File: src/rtl/smartbing_pkg.sv
// Shared types and default constants for the SmartBing tank controller.
package smartbing_pkg;

    // Channel state codes; these values appear directly on state_o.
    typedef enum logic [1:0] {
        ST_IDLE  = 2'b00,
        ST_FILL  = 2'b01,
        ST_FULL  = 2'b10,
        ST_FAULT = 2'b11
    } state_t;

    localparam int DEF_DB_CYC  = 4;
    localparam int DEF_RUN_W   = 8;
    localparam int DEF_MAX_RUN = 200;

endpackage

File: src/rtl/smartbing_tank_ch.sv
// One tank channel: two sensor debouncers, the pump FSM and the dry-run timer.
module smartbing_tank_ch
    import smartbing_pkg::*;
#(
    parameter int DB_CYC  = DEF_DB_CYC,
    parameter int RUN_W   = DEF_RUN_W,
    parameter int MAX_RUN = DEF_MAX_RUN
) (
    input  logic   clk,
    input  logic   rst_n,
    input  logic   en,
    input  logic   auto_mode,
    input  logic   start,
    input  logic   clr,
    input  logic   lvl_hi,
    input  logic   lvl_lo,
    output logic   motor,
    output logic   full,
    output logic   low,
    output logic   alarm,
    output state_t state
);

    localparam int               CNT_W    = (DB_CYC > 2) ? $clog2(DB_CYC) : 1;
    localparam logic [CNT_W-1:0] CNT_LAST = CNT_W'(DB_CYC - 1);
    localparam logic [RUN_W-1:0] RUN_LAST = RUN_W'(MAX_RUN - 1);

    // Run timer increment that holds at the timeout value instead of wrapping.
    function automatic logic [RUN_W-1:0] run_sat_inc(input logic [RUN_W-1:0] v);
        return (v == RUN_LAST) ? v : v + 1'b1;
    endfunction

    // Index 0 is the high sensor, index 1 the low sensor.
    logic [1:0]       raw;
    logic [1:0]       db;
    logic [CNT_W-1:0] cnt [2];

    state_t           state_nxt;
    logic [RUN_W-1:0] run;
    logic [RUN_W-1:0] run_nxt;
    logic             motor_q;
    logic             alarm_q;

    logic hi_db;
    logic is_low;
    logic sensor_bad;

    assign raw        = {lvl_lo, lvl_hi};
    assign hi_db      = db[0];
    assign is_low     = ~db[1];
    // Water at the top but not above the bottom cannot be real.
    assign sensor_bad = hi_db & is_low;

    // Debounce: a raw value must differ from the accepted one for DB_CYC samples in a row.
    always_ff @(posedge clk) begin
        if (!rst_n) begin
            db     <= 2'b10;
            cnt[0] <= '0;
            cnt[1] <= '0;
        end else begin
            for (int i = 0; i < 2; i++) begin
                if (raw[i] == db[i]) begin
                    cnt[i] <= '0;
                end else if (cnt[i] == CNT_LAST) begin
                    db[i]  <= raw[i];
                    cnt[i] <= '0;
                end else begin
                    cnt[i] <= cnt[i] + 1'b1;
                end
            end
        end
    end

    // Next state and timer: sensor fault beats fault exit, which beats enable, which beats normal flow.
    always_comb begin
        state_nxt = state;
        run_nxt   = '0;
        if (sensor_bad) begin
            state_nxt = ST_FAULT;
        end else if (state == ST_FAULT) begin
            // start is deliberately ignored here; only clr leaves FAULT.
            state_nxt = clr ? ST_IDLE : ST_FAULT;
        end else if (!en) begin
            state_nxt = ST_IDLE;
        end else begin
            case (state)
                ST_IDLE: begin
                    if (!hi_db && (start || is_low)) state_nxt = ST_FILL;
                end
                ST_FILL: begin
                    if (hi_db)                 state_nxt = ST_FULL;
                    else if (run == RUN_LAST)  state_nxt = ST_FAULT;
                end
                ST_FULL: begin
                    if (is_low) state_nxt = auto_mode ? ST_FILL : ST_IDLE;
                end
                default: state_nxt = state;
            endcase
        end
        // Timer is frozen in FAULT, counts while FILL persists, and is zero everywhere else.
        if (state_nxt == ST_FAULT) begin
            run_nxt = run;
        end else if ((state == ST_FILL) && (state_nxt == ST_FILL)) begin
            run_nxt = run_sat_inc(run);
        end
    end

    // State, timer and registered outputs all update on the same edge.
    always_ff @(posedge clk) begin
        if (!rst_n) begin
            state   <= ST_IDLE;
            run     <= '0;
            motor_q <= 1'b0;
            alarm_q <= 1'b0;
        end else begin
            state   <= state_nxt;
            run     <= run_nxt;
            motor_q <= (state_nxt == ST_FILL);
            alarm_q <= (state_nxt == ST_FAULT);
        end
    end

    assign motor = motor_q;
    assign alarm = alarm_q;
    assign full  = hi_db;
    assign low   = is_low;

endmodule

File: src/rtl/smartbing_tank_ctrl.sv
// Multi-channel pump/level controller: CH independent tank channels plus a shared alarm.
module smartbing_tank_ctrl
    import smartbing_pkg::*;
#(
    parameter int CH      = 2,
    parameter int DB_CYC  = DEF_DB_CYC,
    parameter int RUN_W   = DEF_RUN_W,
    parameter int MAX_RUN = DEF_MAX_RUN
) (
    input  logic            clk,
    input  logic            rst_n,
    input  logic            en,
    input  logic            auto_mode,
    input  logic [CH-1:0]   start,
    input  logic [CH-1:0]   clr,
    input  logic [CH-1:0]   lvl_hi,
    input  logic [CH-1:0]   lvl_lo,
    output logic [CH-1:0]   motor,
    output logic [CH-1:0]   full,
    output logic [CH-1:0]   low,
    output logic [CH-1:0]   alarm,
    output logic            any_alarm,
    output logic [2*CH-1:0] state_o
);

    state_t ch_state [CH];

    for (genvar g = 0; g < CH; g++) begin : g_ch
        smartbing_tank_ch #(
            .DB_CYC  (DB_CYC),
            .RUN_W   (RUN_W),
            .MAX_RUN (MAX_RUN)
        ) u_ch (
            .clk       (clk),
            .rst_n     (rst_n),
            .en        (en),
            .auto_mode (auto_mode),
            .start     (start[g]),
            .clr       (clr[g]),
            .lvl_hi    (lvl_hi[g]),
            .lvl_lo    (lvl_lo[g]),
            .motor     (motor[g]),
            .full      (full[g]),
            .low       (low[g]),
            .alarm     (alarm[g]),
            .state     (ch_state[g])
        );
        assign state_o[2*g +: 2] = ch_state[g];
    end

    assign any_alarm = |alarm;

endmodule

File: config.mk
export PLATFORM = asap7
export DESIGN_NAME = smartbing_tank_ctrl
export DESIGN_NICKNAME = d
export VERILOG_FILES = /design/src/rtl/smartbing_pkg.sv /design/src/rtl/smartbing_tank_ch.sv /design/src/rtl/smartbing_tank_ctrl.sv
export SDC_FILE = /design/constraint.sdc
export NUM_CORES = 1
export LEC_CHECK = 0
export CORE_MARGIN = 2
export CORE_UTILIZATION = 50
export CORNER = WC
export CTS_CLUSTER_DIAMETER = 5
export DETAILED_ROUTE_END_ITERATION = 8
export DONT_BUFFER_PORTS = 1
export MAX_ROUTING_LAYER = M5
export PLACE_DENSITY = 0.68
export SLEW_MARGIN = 40
export SYNTH_ARGS = -nofsm -noshare
export SYNTH_HDL_FRONTEND = slang
export SYNTH_SLANG_ARGS = --single-unit
File: constraint.sdc
# times in ps, capacitances in fF
create_clock -name clk -period 1080 [get_ports clk]
set_input_delay 162 -clock clk [delete_from_list [all_inputs] [get_ports clk]]
set_output_delay 162 -clock clk [all_outputs]
set_load 2 [all_outputs]
==> results of run 1 <==
==> worst max-delay path, stage by stage (launching register included) <==
cell and delay [ps]:
DFFHQNx1 137, AND3x1 58, AO21x1 29, AND4x1 83, AND5x1 80, AND5x1 64
AO21x2 26
==> kinds of logic (layout without fill, tap and decap cells) <==
family | after synthesis | count (layout) | share of synthesized area [%]
flip-flops | 36 | 36 | 38.0
XOR/XNOR | 11 | 11 | 6.38
buffers and inverters | 47 | 35 | 11.4
AND/OR/NAND/NOR | 72 | 72 | 24.0
AO/OA/AOI/OAI | 50 | 50 | 20.2
==> Yosys cell counts, types with 2 or more instances <==
library cell  instances
AND2x2               11
AND3x1               18
AND4x1                4
AND4x2                4
AND5x1                2
AO21x1               19
AO221x1               3
AO32x1                2
AOI221x1              2
BUFx2                12
BUFx3                 3
BUFx6f                5
DFFHQNx1             36
INVx1                25
NAND2x1               6
NOR2x1                2
OA211x2               3
OA21x2                9
OAI21x1               7
OR2x2                 4
OR3x1                16
OR5x1                 2
XNOR2x2               5
XOR2x2                6
==> power by group through the flow <==
stage	Clock (mW)	Combinational (mW)	Sequential [mW]
floorplan	0	0.00392	0.0335
global placement	0	0.00323	0.0336
detailed placement	0	0.00331	0.0337
CTS	0.0181	0.00331	0.0323
global route	0.0189	0.00346	0.0324
finish	0.0178	0.00331	0.0323
==> flip-flops by register name, indices dropped and copies added, names as in the netlist <==
signal           flops
g_ch.u_ch.cnt        8
g_ch.u_ch.alarm      2
g_ch.u_ch.motor      2
g_ch.u_ch.state      4
g_ch.u_ch.run       16
g_ch.u_ch.db         4
==> through the flow <==
step	total power, mW	setup WS [ps]	util, %
after floorplan	0.0374	598	-
after global placement	0.0369	581	53.0
after detailed placement	0.0370	576	53.0
after CTS	0.0537	581	54.4
after global routing	0.0548	566	54.4
final	0.0534	582	54.4
==> layer usage <==
| layer | global-route usage (%) | part of all wire [%] | wire, µm |
|---|---|---|---|
| M6 | - | 0 | 0 |
| M4 | 3.25 | 14 | 64 |
| M2 | 8.24 | 35 | 159 |
| M5 | 1.87 | 5.5 | 25 |
| M7 | - | 0 | 0 |
| M3 | 7.62 | 45 | 205 |
==> cell type report <==
class                   instances  area share [%]
clock buffers                   7            2.29
clock inverters                 1           0.260
inverters                      27            4.63
multi-input cells             133            49.9
flip-flops and latches         36            37.5
well taps                      52            5.41
==> layout by cell type (no fill, tap or decap), drive strengths merged <==
cell type,n
AND3,19
INV,28
OA22,1
NOR2,2
AO31,1
BUF,7
OAI22,1
AO21,20
AO22,1
OA21,9
OA211,3
OR4,1
XOR2,6
AND5,2
AOI221,2
OR3,16
OAI21,7
DFFHQN,36
OR5,2
AO32,2
AND2,11
XNOR2,5
NAND2,6
AO221,3
OR2,5
AND4,8
==> path summary, 6_finish.rpt <==
kind,endpoint,depth (start not counted)
hold / removal,g_ch[0].u_ch.motor,1
hold reg to reg,g_ch[1].u_ch.run[6],2
setup reg to reg,g_ch[1].u_ch.run[5],6
setup / recovery,g_ch[1].u_ch.run[5],6
==> flow_metrics.py, run 1 <==
metrics = {
    "status": {
        "status": "complete, no violations",
    },
    "setup_path": {
        "required_ps": 1137,
        "crit_path_max_fanout": 10,
        "cp-startpoint": "g_ch[1].u_ch.db[1]",
        "cp.arrival_ps": 556,
        "critical_path_class": "flop to flop",
        "reg2reg_from": "g_ch[1].u_ch.db[1]",
        "worst_setup_path_end_kind": "flop",
        "start_kind": "flop",
        "r2r_setup_slack_ps": 582,
    },
    "clock_tree": {
        "clockRootBuffer": "BUFx2",
        "cts_setup_buffers": 0,
        "cts.hold.buffers_added": 0,
        "cts.sinks": 36,
        "htreeDepth": 2,
        "numCtsBuffers": 5,
        "path_clk_slew_ps": 53,
        "clock_latency_ps": 78,
        "ctsResizeCount": 0,
        "cts_tree": "built",
        "ctsLongestPathBuffers": 2,
    },
    "synthesis": {
        "yosys_warnings": 1,
        "syn_area_um2": 27.7,
        "syn_area_per_cell_um2": 0.128,
        "synth_top_area_share_pct": 38.0,
        "yosys.area.top_type": "DFFHQNx1",
        "async_reset_ff_share_pct": 0,
        "synthFlopType": "DFFHQNx1",
        "synth_area_leaders": "DFFHQNx1 38%, AO21x1 6.0%, AND3x1 5.7%, OR3x1 5.1%, INVx1 4.0%",
        "syn_nets": 228,
        "syn_inst": 216,
        "ys_seq_elements": 36,
        "ys_types": 34,
        "seq_area_frac_synth_pct": 38.0,
    },
    "sta": {
        "slew_viol_final": 0,
        "clock_skew_ps": 7.56,
        "tightest_slew_ps": 145,
        "setup_tns_ps": 0,
        "hold_violations": 0,
        "period_needed_ps": 498,
        "fin_hold_ws_ps": 75.6,
        "setup_viol": 0,
        "fmax_mhz": 2010,
        "relSlewSlack_pct": 54.8,
        "fin_crit_sh_pct": 46.1,
        "grt_setup_unrepaired": "no",
    },
    "flow_run": {
        "cap_violations": 0,
    },
    "pwr": {
        "p_per_area_mw_per_mm2": 1910,
        "power.switching_uw": 12.0,
        "p_clk_share_pct": 33.3,
        "p_comb_share_pct": 6.2,
        "internal_power_uw": 41.0,
        "p_leak_nw": 351,
        "peakVddDrop_mv": 0.502,
        "p_sw_share_pct": 22.6,
        "pwr-share-seq_pct": 60.5,
    },
    "floorplan": {
        "initial_core_util_pct": 53.6,
        "fp-row-count": 26,
        "die_w_um": 11.4,
        "dieArea_um2": 131,
        "die_height_um": 11.4,
        "core_um2": 51.6,
        "io_pins": 25,
    },
    "finish": {
        "fillers": 275,
        "stdcell_area_um2": 28.0,
        "syn_to_final_growth_pct": 1.32,
        "post_route_cells_drive_above_1_share_pct": 27.9,
        "seq_area_um2": 10.5,
        "n_antenna_cell": 0,
        "multi_input_area_um2": 14.0,
        "final_nets": 215,
        "fin_cells": 256,
    },
    "routing": {
        "wl_per_cell_um": 1.78,
        "dr.pass1.iters": 6,
        "drt_wl_total_um": 455,
        "vias_per_cell": 6.94,
        "vias": 1777,
        "ant_nets": 0,
        "drt_iter0_markers": 44,
        "drc": 0,
    },
    "placed_design": {
        "io_buffers": 0,
        "dp.final_hpwl_um": 355,
        "gp_congestion": 0.568,
        "dpl_cell_area_um2": 27.3,
        "dpl.cell_count": 248,
    },
    "global_routing": {
        "grt_pass1_wl_um": 750,
        "grt_max_degree": 28,
        "grt_pass1_vias": 1666,
        "grtUsageTotal_pct": 5.52,
        "gr-total-overflow": 0,
    },
    "min_path": {
        "min_path_type": "primary input to flop",
        "worstHoldStart": "rst_n",
    },
}
Note: power is estimated with default switching activity, not from simulation.
==> inputs of run 2 (changes only) <==
clock period = 490 ps   (was 1080 ps; I/O delays follow)
==> flow_metrics.py, run 2 (synthesis gave the netlist of run 1 again) <==
metrics = {
    "status": {
        "status": "complete, no violations",
    },
    "routing": {
        "wl_per_cell_um": 1.78,
        "drt_wl_total_um": 473,
        "vias": 1797,
        "wl_m3_um": 220,
        "dr.pass1.iters": 2,
        "routed-wl-m4_um": 56,
        "drt_iter0_markers": 54,
        "vias_per_cell": 6.78,
        "m2_length_um": 176,
        "ant_nets": 0,
        "drc": 0,
    },
    "sta": {
        "fin_hold_ws_ps": 10.1,
        "relSlewSlack_pct": 63.9,
        "clock_skew_ps": 10.1,
        "tightest_slew_ps": 115,
        "fmax_mhz": 2200,
        "setup_viol": 0,
        "setup_ws_ps": 35.4,
        "slew_viol_final": 0,
        "hold_violations": 0,
        "fin_crit_sh_pct": 92.8,
        "grt_setup_unrepaired": "no",
        "setup_tns_ps": 0,
        "period_needed_ps": 455,
    },
    "placed_design": {
        "pre_cts_ws_ps": 48.1,
        "dp.final_hpwl_um": 355,
        "dpl.cell_count": 255,
        "dpl_cell_area_um2": 27.8,
        "gp_congestion": 0.584,
        "io_buffers": 0,
    },
    "floorplan": {
        "core_um2": 51.6,
        "die_w_um": 11.4,
        "io_pins": 25,
        "fp-row-count": 26,
        "dieArea_um2": 131,
        "die_height_um": 11.4,
        "initial_core_util_pct": 53.6,
    },
    "clock_tree": {
        "ctsResizeCount": 0,
        "path_clk_slew_ps": 53,
        "clock_latency_ps": 79,
        "ctsLongestPathBuffers": 2,
        "clockRootBuffer": "BUFx2",
        "htreeDepth": 2,
        "numCtsBuffers": 5,
        "cts.sinks": 36,
        "cts_tree": "built",
    },
    "setup_path": {
        "worst_setup_path_end_kind": "flop",
        "critical_path_class": "flop to flop",
        "start_kind": "flop",
        "cp.arrival_ps": 511,
        "crit_path_max_fanout": 11,
        "crit_chain": "INVx1 > OR4x1 > AND4x1 > AND3x2 > AND3x1 > AO221x1",
        "required_ps": 546,
        "worst-path-buf-inv": 1,
        "worst_path_max_delay_cell": "DFFHQNx1",
        "worst_path_largest_cell_delay_ps": 114,
        "critPathTopFamily": "simple AND/OR/NAND/NOR gates",
    },
    "finish": {
        "n_antenna_cell": 0,
        "fin_cells": 265,
        "post-route-util_pct": 56.0,
        "stdcell_area_um2": 28.9,
        "layout_commonest_cell": "DFFHQNx1",
        "reg_top3": "g_ch.u_ch.run: 16 flops, g_ch.u_ch.cnt: 8 flops",
        "largest_register": "g_ch.u_ch.run",
        "final_nets": 224,
        "post_route_cells_drive_above_1_share_pct": 31.0,
        "final_cell_mix": "36 x DFFHQNx1, 25 x INVx1, 19 x AO21x1",
        "syn_to_final_growth_pct": 4.32,
        "largest_register_ffs": 16,
    },
    "global_routing": {
        "grtUsageTotal_pct": 5.68,
        "grt_pass1_vias": 1731,
        "gr-total-overflow": 0,
        "grt_pass1_wl_um": 756,
        "grt_max_degree": 21,
    },
    "pwr": {
        "peakVddDrop_mv": 1.06,
        "power_uw": 126,
        "p_leak_nw": 369,
        "p_per_area_mw_per_mm2": 4370,
    },
    "min_path": {
        "min_path_type": "primary input to flop",
    },
    "flow_run": {
        "cap_violations": 0,
    },
}
-- run 2: power by group --
group,leakage [nW],internal (mW),switching [mW],total (mW)
sequential,94.4,0.0695,0.00141,0.0710
combinational,260,0.00416,0.00374,0.00816
clock,15.1,0.0244,0.0224,0.0469
total,369,0.0980,0.0276,0.126
-- run 2: worst paths after layout --
kind / from / endpoint / slack, ps / depth (start not counted)
worst max register to register: g_ch[0].u_ch.state[0] / g_ch[0].u_ch.run[6] / 35 / 6
worst min register to register: g_ch[0].u_ch.cnt[0][0] / g_ch[0].u_ch.cnt[0][0] / 102 / 1
worst max-delay path: g_ch[0].u_ch.state[0] / g_ch[0].u_ch.run[6] / 35 / 6
worst min-delay path: rst_n / g_ch[0].u_ch.alarm / 10 / 1
-- run 2: worst reg2reg max path, delay by kind of cell, from the launching register on --
kind | cells | stage delay, ps
buffers and inverters | 1 | 56
DFF | 1 | 114
and+or+nand+nor | 4 | 233
AOI/OAI and AO/OA | 1 | 30
-- run 2: layer usage --
metal  GRT usage (%)  up-vias  part of all wire [%]
M1                 -      728                     -
M2              7.98      960                    37
M3              8.73       90                    47
M4              2.99       19                    12
M5              1.65        0                   4.0
M6                 -        0                     0
M7                 -        -                     0
-- run 2: area by class of cell --
type	instances	area [µm²]
fill	254	22.7
tap	52	1.52
clock buffer	8	0.889
timing repair buffer	9	0.656
inverter	27	1.30
sequential	36	10.5
multi-input combinational	133	14.0
-- run 2: what timing repair did --
action,CTS,global route
endpoints found under the setup margin,0,0
endpoints found under the hold margin,20,2
setup buffers,0,0
hold buffers,1,1
==> inputs of run 3 (changes only) <==
CELL_PAD_IN_SITES_DETAIL_PLACEMENT = 0   (was default)
CELL_PAD_IN_SITES_GLOBAL_PLACEMENT = 1   (was default)
CORE_UTILIZATION = 49   (was 50)
PLACE_DENSITY = default   (was 0.68)
PLACE_DENSITY_LB_ADDON = 0.1   (was default)
==> flow_metrics.py, run 3 (synthesis gave the netlist of run 1 again) <==
metrics = {
    "status": {
        "status": "complete, no violations",
    },
    "clock_tree": {
        "numCtsBuffers": 5,
        "path_clk_slew_ps": 51,
        "cts_tree": "built",
        "clockRootBuffer": "BUFx2",
        "ctsLongestPathBuffers": 2,
        "cts.sinks": 36,
        "htreeDepth": 2,
        "clock_latency_ps": 76,
        "cts_setup_buffers": 0,
    },
    "global_routing": {
        "grt_pass1_vias": 1723,
        "grtUsageTotal_pct": 5.92,
        "grt_max_degree": 20,
        "gr-total-overflow": 0,
        "grt_pass1_wl_um": 794,
    },
    "routing": {
        "vias_per_cell": 6.77,
        "routed-wl-m4_um": 68,
        "wl_m3_um": 227,
        "dr.pass1.iters": 2,
        "m2_length_um": 188,
        "drt_iter0_markers": 22,
        "ant_nets": 0,
        "wl_per_cell_um": 1.86,
        "vias": 1815,
        "drc": 0,
        "drt_wl_total_um": 498,
        "topRoutingLayerUsed": "M5",
    },
    "min_path": {
        "hold_depth": 2,
        "worstHoldStart": "rst_n",
        "holdPathEnd": "g_ch[1].u_ch.db[1]",
        "min_path_type": "primary input to flop",
    },
    "sta": {
        "setup_viol": 0,
        "setup_ws_ps": 35.8,
        "clock_skew_ps": 6.95,
        "fin_crit_sh_pct": 92.7,
        "setup_tns_ps": 0,
        "hold_violations": 0,
        "slew_viol_final": 0,
        "grt_setup_unrepaired": "no",
        "fmax_mhz": 2200,
        "period_needed_ps": 454,
        "tightest_slew_ps": 116,
        "relSlewSlack_pct": 63.8,
    },
    "setup_path": {
        "start_kind": "flop",
        "crit_chain": "BUFx2 > INVx8 > AO21x1 > AND4x1 > BUFx2 > AO21x1 > AND2x2 > AND3x1",
        "r2r_setup_slack_ps": 36,
        "worst_setup_path_end_kind": "flop",
        "cp-startpoint": "g_ch[1].u_ch.state[1]",
        "worst_path_largest_cell_delay_ps": 120,
        "worst_path_max_delay_cell": "DFFHQNx1",
        "r2r-end": "g_ch[1].u_ch.run[6]",
        "reg2reg_from": "g_ch[1].u_ch.state[1]",
        "reg2regPathDepth": 8,
        "cp.arrival_ps": 510,
        "crit_path_max_fanout": 9,
        "critical_path_class": "flop to flop",
        "required_ps": 546,
    },
    "finish": {
        "largest_register_ffs": 16,
        "fillers": 299,
        "n_antenna_cell": 0,
        "fin_cells": 268,
        "syn_to_final_growth_pct": 3.85,
        "reg_top3": "g_ch.u_ch.run: 16 flops, g_ch.u_ch.cnt: 8 flops",
        "post_route_cells_drive_above_1_share_pct": 31.3,
        "final_nets": 225,
        "largest_register": "g_ch.u_ch.run",
        "final_cell_mix": "36 x DFFHQNx1, 25 x INVx1, 19 x AO21x1",
        "layout_commonest_cell": "DFFHQNx1",
    },
    "pwr": {
        "p_leak_nw": 363,
        "power_uw": 115,
        "peakVddDrop_mv": 0.970,
        "p_per_area_mw_per_mm2": 4010,
    },
    "floorplan": {
        "fp-row-count": 27,
        "io_pins": 25,
        "die_w_um": 11.5,
        "core_um2": 54.3,
        "dieArea_um2": 133,
        "die_height_um": 11.5,
        "initial_core_util_pct": 50.9,
    },
    "placed_design": {
        "dpl.cell_count": 258,
        "gp_congestion": 0.598,
        "pre_cts_ws_ps": 45.7,
        "io_buffers": 0,
        "dp.final_hpwl_um": 363,
    },
    "flow_run": {
        "cap_violations": 0,
    },
}
run 3: layout make-up:
class                      instances  area [µm²]  area share, %
sequential                        36        10.5           36.5
clock buffer                       8       0.627           2.18
inverter                          27        1.30           4.52
tap                               54        1.57           5.48
multi-input combinational        133        14.0           48.7
timing repair buffer              10       0.729           2.54
run 3: per-stage QoR:
step,utilization [%],hold WS [ps],instance area [µm²]
final,52.9,5.24,28.7
after global routing,52.9,2.96,28.7
after CTS,52.9,2.91,28.7
after detailed placement,51.4,82.1,27.9
after global placement,51.4,82.1,27.9
after floorplan,-,97.5,27.7
run 3: repair_timing:
action / CTS / global route
hold endpoints to repair: 19 / 0
gates resized for setup: 0 / 0
hold buffers: 2 / 0
run 3: per-layer routing:
metal,track usage [%],vias up
M1,-,730
M2,8.84,976
M3,8.49,95
M4,3.77,14
M5,1.25,0
M6,-,0
M7,-,-
run 3: where the power goes:
part	switching, mW	leakage (nW)	internal [mW]	total [mW]
sequential	0.00139	94.4	0.0695	0.0709
clock	0.0217	8.49	0.0141	0.0359
combinational	0.00381	260	0.00425	0.00832
run 3: how the worst max path moves through the flow:
stage	endpoint	slack [ps]	cells after the start
final	g_ch[1].u_ch.run[6]	36	8
after global routing	g_ch[1].u_ch.run[6]	20	8
after CTS	g_ch[1].u_ch.run[6]	35	8
after detailed placement	g_ch[1].u_ch.run[6]	46	8
after global placement	g_ch[1].u_ch.run[6]	54	8
after floorplan	g_ch[1].u_ch.run[5]	34	7
run 3: worst max-delay path, delay by kind of cell, from the launching register on:
family / cells / cell delay, ps
compound gates: 2 / 66
buf+inv: 3 / 123
flops: 1 / 120
simple gates: 3 / 124
